==> config.mk <==
export PLATFORM = asap7
export DESIGN_NAME = apb_gpio_slave_bridge
export DESIGN_NICKNAME = d
export VERILOG_FILES = /design/src/rtl/apb_gpio_pkg.sv /design/src/rtl/apb_gpio_addr_decode.sv /design/src/rtl/apb_gpio_slave_bridge.sv
export SDC_FILE = /design/constraint.sdc
export NUM_CORES = 1
export LEC_CHECK = 0
export ABC_AREA = 1
export BUFFER_PORTS_ARGS = -buffer_cell BUFx2_ASAP7_75t_R
export CORE_MARGIN = 1.2
export CORE_UTILIZATION = 40
export CORNER = BC
export DETAILED_ROUTE_END_ITERATION = 10
export GPL_ROUTABILITY_DRIVEN = 0
export PLACE_DENSITY_LB_ADDON = 0.12
export RECOVER_POWER = 25
export SLEW_MARGIN = 15
export SYNTH_ARGS = -nofsm -noshare
export SYNTH_HDL_FRONTEND = slang
export SYNTH_SLANG_ARGS = --single-unit
==> constraint.sdc <==
# times in ps, capacitances in fF
create_clock -name pclk -period 440 [get_ports pclk]
set_clock_uncertainty 5 [all_clocks]
set_input_delay 44 -clock pclk [delete_from_list [all_inputs] [get_ports pclk]]
set_output_delay 44 -clock pclk [all_outputs]
set_load 5 [all_outputs]
==> src/rtl/apb_gpio_pkg.sv <==
// Shared types and constants for the APB-to-GPIO slave bridge.
package apb_gpio_pkg;

    typedef enum logic [1:0] {
        ST_IDLE = 2'd0,
        ST_REQ  = 2'd1,
        ST_DONE = 2'd2
    } state_t;

    localparam logic RESP_OK  = 1'b0;
    localparam logic RESP_ERR = 1'b1;

    // Number of byte-offset bits below the word index in a byte address.
    function automatic int byte_off_bits(input int data_width);
        return $clog2(data_width / 8);
    endfunction

endpackage

==> src/rtl/apb_gpio_addr_decode.sv <==
// Combinational byte-address decode: word index, range error, alignment error.
module apb_gpio_addr_decode
    import apb_gpio_pkg::*;
#(
    parameter int ADDR_WIDTH = 8,
    parameter int DATA_WIDTH = 32,
    parameter int NUM_REGS   = 16,
    parameter int IDX_W      = 4
) (
    input  logic [ADDR_WIDTH-1:0] paddr,
    output logic [IDX_W-1:0]      idx,
    output logic                  dec_err,
    output logic                  align_err
);

    localparam int OFF = byte_off_bits(DATA_WIDTH);
    localparam logic [ADDR_WIDTH-1:0] OFF_MASK = ADDR_WIDTH'((1 << OFF) - 1);

    logic [ADDR_WIDTH-1:0] word;

    assign word = paddr >> OFF;
    assign idx  = word[IDX_W-1:0];

    // One extra bit so NUM_REGS == 2**ADDR_WIDTH does not wrap to zero.
    assign dec_err   = {1'b0, word} >= (ADDR_WIDTH + 1)'(NUM_REGS);
    assign align_err = |(paddr & OFF_MASK);

endmodule

==> src/rtl/apb_gpio_slave_bridge.sv <==
// APB3/APB4 slave front-end for the GPIO core with backend req/ack and ack timeout.
//   state   | meaning
//   IDLE    | waiting for an APB setup phase
//   REQ     | backend request outstanding, counting toward timeout
//   DONE    | pready high for one cycle with pslverr/prdata
module apb_gpio_slave_bridge
    import apb_gpio_pkg::*;
#(
    parameter int ADDR_WIDTH = 8,
    parameter int DATA_WIDTH = 32,
    parameter int NUM_REGS   = 16,
    parameter int TIMEOUT    = 15
) (
    input  logic                         pclk,
    input  logic                         preset,
    input  logic                         psel,
    input  logic                         penable,
    input  logic                         pwrite,
    input  logic [ADDR_WIDTH-1:0]        paddr,
    input  logic [DATA_WIDTH-1:0]        pwdata,
    input  logic [DATA_WIDTH/8-1:0]      pstrb,
    output logic                         pready,
    output logic [DATA_WIDTH-1:0]        prdata,
    output logic                         pslverr,
    output logic                         gpio_req,
    output logic                         gpio_we,
    output logic [$clog2(NUM_REGS)-1:0]  gpio_addr,
    output logic [DATA_WIDTH-1:0]        gpio_wdat,
    output logic [DATA_WIDTH/8-1:0]      gpio_be,
    input  logic                         gpio_ack,
    input  logic [DATA_WIDTH-1:0]        gpio_rdat,
    input  logic                         gpio_inta_o,
    output logic                         irq
);

    localparam int IDX_W = $clog2(NUM_REGS);
    localparam int CNT_W = (TIMEOUT > 1) ? $clog2(TIMEOUT) : 1;
    localparam logic [CNT_W-1:0] CNT_LAST = CNT_W'(TIMEOUT - 1);

    state_t           state;
    logic [CNT_W-1:0] cnt;
    logic [IDX_W-1:0] dec_idx;
    logic             dec_err;
    logic             align_err;

    apb_gpio_addr_decode #(
        .ADDR_WIDTH(ADDR_WIDTH),
        .DATA_WIDTH(DATA_WIDTH),
        .NUM_REGS  (NUM_REGS),
        .IDX_W     (IDX_W)
    ) u_decode (
        .paddr    (paddr),
        .idx      (dec_idx),
        .dec_err  (dec_err),
        .align_err(align_err)
    );

    always_ff @(posedge pclk or posedge preset) begin
        if (preset) begin
            state     <= ST_IDLE;
            cnt       <= '0;
            pready    <= 1'b0;
            pslverr   <= 1'b0;
            prdata    <= '0;
            gpio_req  <= 1'b0;
            gpio_we   <= 1'b0;
            gpio_addr <= '0;
            gpio_wdat <= '0;
            gpio_be   <= '0;
            irq       <= 1'b0;
        end else begin
            irq <= gpio_inta_o;
            case (state)
                ST_IDLE: begin
                    if (psel && !penable) begin
                        if (dec_err || align_err) begin
                            state   <= ST_DONE;
                            pready  <= 1'b1;
                            pslverr <= RESP_ERR;
                            prdata  <= '0;
                        end else begin
                            state     <= ST_REQ;
                            cnt       <= '0;
                            gpio_req  <= 1'b1;
                            gpio_we   <= pwrite;
                            gpio_addr <= dec_idx;
                            gpio_wdat <= pwdata;
                            gpio_be   <= pwrite ? pstrb : '1;
                        end
                    end
                end
                ST_REQ: begin
                    // A withdrawn select wins: there is no master left to answer.
                    if (!psel) begin
                        state    <= ST_IDLE;
                        gpio_req <= 1'b0;
                        gpio_we  <= 1'b0;
                    end else if (gpio_ack) begin
                        state    <= ST_DONE;
                        gpio_req <= 1'b0;
                        gpio_we  <= 1'b0;
                        pready   <= 1'b1;
                        pslverr  <= RESP_OK;
                        prdata   <= gpio_we ? '0 : gpio_rdat;
                    end else if (cnt == CNT_LAST) begin
                        state    <= ST_DONE;
                        gpio_req <= 1'b0;
                        gpio_we  <= 1'b0;
                        pready   <= 1'b1;
                        pslverr  <= RESP_ERR;
                        prdata   <= '0;
                    end else begin
                        cnt <= cnt + CNT_W'(1);
                    end
                end
                ST_DONE: begin
                    state   <= ST_IDLE;
                    pready  <= 1'b0;
                    pslverr <= 1'b0;
                    prdata  <= '0;
                end
                default: state <= ST_IDLE;
            endcase
        end
    end

endmodule
==> metrics.yaml, run 1 <==
slew_viol_final: 53
clk_pin_slew_worst_paths_ps: 18
grt_first_pass_wirelength_mm: 2.35
drt_iter0_markers: 139
core_area_um2: 164
end_kind: "flop"
fin_crit_sh_pct: 70.6
grt_max_degree: 53
io_buffers: 159
arrival_ps: 339
crit_fanout: 35
dieArea_um2: 238
rrSetupSlack_ps: 130
clk_path_buf_depth: 2
hold_buffers: 2
violations: "capacitance limit, slew limit"
layout.cells.most_common: "BUFx2"
die_w_um: 15.4
period_minus_slack_ps: 310
crit_start: "state[1]"
dp_hpwl_mm: 1.08
worstMarginPinSlew_ps: 341
ioPinCount: 160
outcome: "finished with violations"
vias: 4842
cts_sinks: 83
synth_xor_area_share_pct: 0
htreeDepth: 3
ctsResizeCount: 0
ys_seq_area_share_pct: 46.4
clockRootBuffer: "BUFx4"
hold_violations: 0
crit_path_end: "prdata[30]"
reg2reg_from: "state[1]"
cts_tree: "done"
timing.rr.end: "prdata[30]"
wirelength_mm: 1.46
firstDrtPassIters: 3
required_ps: 468
numCtsBuffers: 9
power_density_nw_per_um2: 11300
grtUsageTotal_pct: 7.52
overflow: 0
cts_setup_buffers: 0
wl_m3_um: 674
synthSimpleGateAreaFrac_pct: 28.7
wl_per_cell_um: 1.81
grt_pass1_vias: 4705
syn_to_final_growth_pct: 25.3
hp-class: "in -> reg"
drive_above_1_share_pct: 32.2
p_leak_nw: 42.6
drt-vias-per-instance: 6.01
synth_comb_area_leader: "simple AND/OR/NAND/NOR gates"
maxSlewHeadroom_pct: -6.66
whs_path_depth: 2
rows: 47
m4_length_um: 118
wl_m2_um: 558
ant_nets: 0
die_y_um: 15.4
reg2regPathDepth: 7
setup_viol: 0
rsz0062_at_grt: "false"
fmax_ghz: 3.22
most-common-layout-cells: "164 x BUFx2, 88 x INVx1, 83 x NAND2x1, 83 x DFFASRHQNx1, 83 x TIEHIx1"
ir_drop_uv: 2970
critPathKind: "reg -> reg"
synth_compound_area_share_pct: 14.2
fill_cells: 945
synthAdderAreaFrac_pct: 0
nNetsFinal: 791
drc: 0
critPathLaunchType: "flop"
ys_warn_count: 1
start_util_pct: 41.3
synth_cell_types: 23
power_mw: 0.963
tns_ps: 0
syn_area_um2: 67.8
syn_avg_cell_area_um2: 0.141
ys_ff_latch: 83
drv_cap: 1
insertion_delay_ps: 47
syn_inst: 481
n_antenna_cell: 0
critical path, cell delays in order, from the launching register on:
cell and delay [ps]:
DFFASRHQNx1 69, INVx4 16, NOR2x2 43, NAND2x1 23
NOR2x1 19, NOR2x2 63, NAND3x1 13, NAND2x1 15
worst min-delay path by stage:
stage	startpoint	to	slack [ps]
after detailed placement	prdata[18]	prdata[18]	39
after global routing	pwdata[27]	gpio_wdat[27]	0.2
after CTS	pwdata[29]	gpio_wdat[29]	2
after floorplan	gpio_inta_o	irq	29
after global placement	prdata[26]	prdata[26]	39
final	pwdata[27]	gpio_wdat[27]	3
registers in the layout, indices dropped and copies added, names as in the netlist:
name,cells
irq,1
gpio_req,1
cnt,4
gpio_be,4
pslverr,1
prdata,32
gpio_we,1
pready,1
gpio_wdat,32
gpio_addr,4
state,2
power by group:
group	switching, mW	internal (mW)
Combinational	0.262	0.144
Clock	0.0936	0.0888
Sequential	0.0637	0.311
Total	0.419	0.544
stage by stage:
stage                     hold slack, ps  instance area (um2)  util, %  std cells  setup slack (ps)
final                               3.31                 85.0     51.7        805               130
after global routing               0.221                 85.0     51.7        805               115
after CTS                           1.71                 85.0     51.7        804               133
after detailed placement            39.4                 83.2     50.6        788               136
after global placement              38.9                 83.2     50.6        788               140
after floorplan                     29.0                 71.4        -        563               238
metal layers:
layer | up-vias | share of wire [%] | GRT usage [%]
M1 | 1881 | - | -
M2 | 2581 | 38 | 16.7
M3 | 277 | 46 | 14.0
M4 | 103 | 8.1 | 2.31
M5 | 0 | 7.5 | 4.02
M6 | 0 | 0 | 0
M7 | - | 0 | 0
cell usage after synthesis, drive strengths merged:
| cell | number | share of area [%] |
|---|---|---|
| AND3 | 1 | 0.15 |
| NOR3 | 2 | 0.47 |
| TIEHI | 1 | 0.064 |
| DFFASRHQN | 83 | 46 |
| OAI22 | 1 | 0.21 |
| AO21 | 8 | 1.0 |
| OAI21 | 39 | 6.7 |
| INV | 91 | 6.0 |
| BUF | 33 | 4.6 |
| NOR2 | 27 | 3.7 |
| NAND3 | 34 | 8.0 |
| OA21 | 36 | 5.4 |
| AOI21 | 5 | 0.86 |
| AND2 | 3 | 0.39 |
| AND4 | 32 | 4.8 |
| NAND2 | 85 | 11 |
logic make-up after synthesis:
family / count (synthesis)
compound gates: 89
buf+inv: 124
flops: 83
other cells: 1
simple gates: 184
layout make-up:
cell class | count | area, um2 | share of cell area, %
flip-flops and latches | 83 | 31.5 | 37.0
well taps | 94 | 2.74 | 3.22
multi-input cells | 273 | 29.1 | 34.3
clock inverters | 1 | 0.0875 | 0.103
clock buffers | 13 | 1.57 | 1.85
inverters | 91 | 4.10 | 4.82
tie cells | 83 | 3.63 | 4.27
repair buffers | 167 | 12.3 | 14.5
Power figures use the tool's default switching activity.
==> inputs of run 2 (changes only) <==
- clock period: 440 -> 310 ps (I/O delays scaled with it)
==> run 2 against run 1 <==
Effect of this change: the run now ends clean; maximum frequency is 20% higher; final cell count rose by 9.1%; sequential power rose by 36%; routed wire length up 6.0%; first-iteration DRC count is 54% lower; largest cell class unchanged; clock-buffer cell count shrank 1; highest routed layer unchanged; utilization grew 3.4 points; flip-flop and latch count did not move; final area grew 6.6%; largest power group unchanged; clock power rose by 47%.
==> metrics.yaml, run 2 (same netlist as run 1, synthesis figures left out) <==
drive_above_1_share_pct: 38.5  # +6.3 points
core_area_um2: 164  # unchanged
tns_ps: 0  # unchanged
hold_end: "gpio_be[3]"
insertion_delay_ps: 48  # about the same
clk_pin_slew_worst_paths_ps: 19  # about the same
seqCellArea_um2: 31.5  # unchanged
whs_path_depth: 4  # +2
fmax_ghz: 3.85  # +20%
ant_nets: 0  # unchanged
drt-vias-per-instance: 5.95  # -1.0%
wl_per_cell_um: 1.76  # -2.9%
syn_to_final_growth_pct: 33.6
rows: 47  # unchanged
grtUsageTotal_pct: 7.87  # +0.35 points
numCtsBuffers: 9  # unchanged
dp_hpwl_mm: 1.11  # +2.4%
power_mw: 1.41  # +46%
holdWs_ps: 2.85  # -0.461 ps
clk_path_buf_depth: 2  # unchanged
arrival_ps: 290  # -49 ps
p_leak_nw: 46.6  # +9.3%
rsz0062_at_grt: "false"
place_area_um2: 84.0  # +1.0%
ir_drop_uv: 3860  # +30%
period_minus_slack_ps: 260  # -50.8 ps
fill_cells: 912  # -3.5%
rrSetupSlack_ps: 50  # -79 ps
firstDrtPassIters: 4  # +1
critPathLaunchType: "flop"
stdcell_count: 878  # +9.1%
grt_pass1_vias: 4945  # +5.1%
vias: 5228  # +8.0%
critPathKind: "reg -> reg"
drc: 0  # unchanged
fin_ws_ps: 50.4  # -79.2 ps
maxSlewHeadroom_pct: 34.4  # +41 points
grt_max_degree: 53  # unchanged
timing.rr.end: "prdata[10]"
worstMarginPinSlew_ps: 210  # -131 ps
m4_length_um: 113  # -4.2%
reg2reg_from: "state[0]"
grt_first_pass_wirelength_mm: 2.44  # +3.8%
crit_fanout: 33  # -5.7%
crit_start: "state[0]"
wl_m2_um: 594  # +6.5%
slew_viol_final: 0  # -100%
final_area_um2: 90.6  # +6.6%
pre_cts_slack_ps: 56.3  # -79.8 ps
reg2regPathDepth: 7  # unchanged
multi_input_area_um2: 29.1  # unchanged
ctsResizeCount: 0  # unchanged
hp-class: "in -> reg"
most-common-layout-cells: "228 x BUFx2, 88 x INVx1, 83 x NAND2x1, 83 x DFFASRHQNx1, 83 x TIEHIx1"
final_util_pct: 55.1  # +3.4 points
fin_crit_sh_pct: 83.8  # +13 points
cts_tree: "done"
clockRootBuffer: "BUFx4"
outcome: "complete, no violations"
die_w_um: 15.4  # unchanged
drt_iter0_markers: 64  # -54%
largestRegisters: "gpio_wdat (32), prdata (32)"
setup_viol: 0  # unchanged
nNetsFinal: 863  # +9.1%
power_density_nw_per_um2: 15500  # +37%
min-delay-start: "pstrb[3]"
io_buffers: 159  # unchanged
start_util_pct: 41.3  # unchanged
hold_violations: 0  # unchanged
htreeDepth: 3  # unchanged
wl_m3_um: 739  # +9.6%
overflow: 0  # unchanged
die_y_um: 15.4  # unchanged
wirelength_mm: 1.55  # +6.0%
layout.cells.most_common: "BUFx2"
ioPinCount: 160  # unchanged
drv_cap: 0  # -1
dieArea_um2: 238  # unchanged
dp_cells: 795  # +0.89%
required_ps: 340  # -128 ps
n_antenna_cell: 0  # unchanged
cts_sinks: 83  # unchanged
end_kind: "flop"
-- run 2: changes by cell type in the layout (fill, tap and decap cells not counted), sizes merged --
| cell | change |
|---|---|
| INV | +2 |
| BUF | +71 |
-- run 2: area by class of cell --
cell class,instances,area share [%]
Multi-Input combinational cell,273,32.2
Timing Repair Buffer,239,19.7
Clock inverter,3,0.273
Clock buffer,12,1.66
Sequential cell,83,34.7
Tap cell,94,3.02
Tie cell,83,4.01
Inverter,91,4.52
-- run 2: worst max-delay path, cell delays in order (launching register included) --
cell	delay (ps)
DFFASRHQNx1	68
INVx3	16
NAND2x2	13
OAI22x1	24
NOR2x2	38
INVx4	45
OAI21x1	14
NAND2x1	10
-- run 2: what timing repair did --
| action | in CTS | in global routing |
|---|---|---|
| setup buffers | 0 | 0 |
| endpoints found under the hold margin | 39 | 18 |
| hold buffers | 50 | 18 |
-- run 2: how the worst max path moves through the flow --
stage,to,cells past startpoint,slack [ps]
global route,prdata[10],7,40
CTS,prdata[10],7,54
finish,prdata[10],7,50
global placement,prdata[24],7,63
floorplan,prdata[0],8,108
detailed placement,prdata[21],7,56
-- run 2: layer usage --
layer / part of all wire [%] / up-vias / global-route usage [%]
M7: 0 / - / 0
M6: 0 / 0 / 0
M5: 6.5 / 0 / 3.90
M4: 7.3 / 103 / 2.65
M3: 48 / 285 / 15.0
M2: 38 / 2814 / 17.1
M1: - / 2026 / -
-- run 2: report_power, final --
group / switching, mW / internal, mW
Clock: 0.142 / 0.126
Combinational: 0.403 / 0.226
Sequential: 0.0694 / 0.440
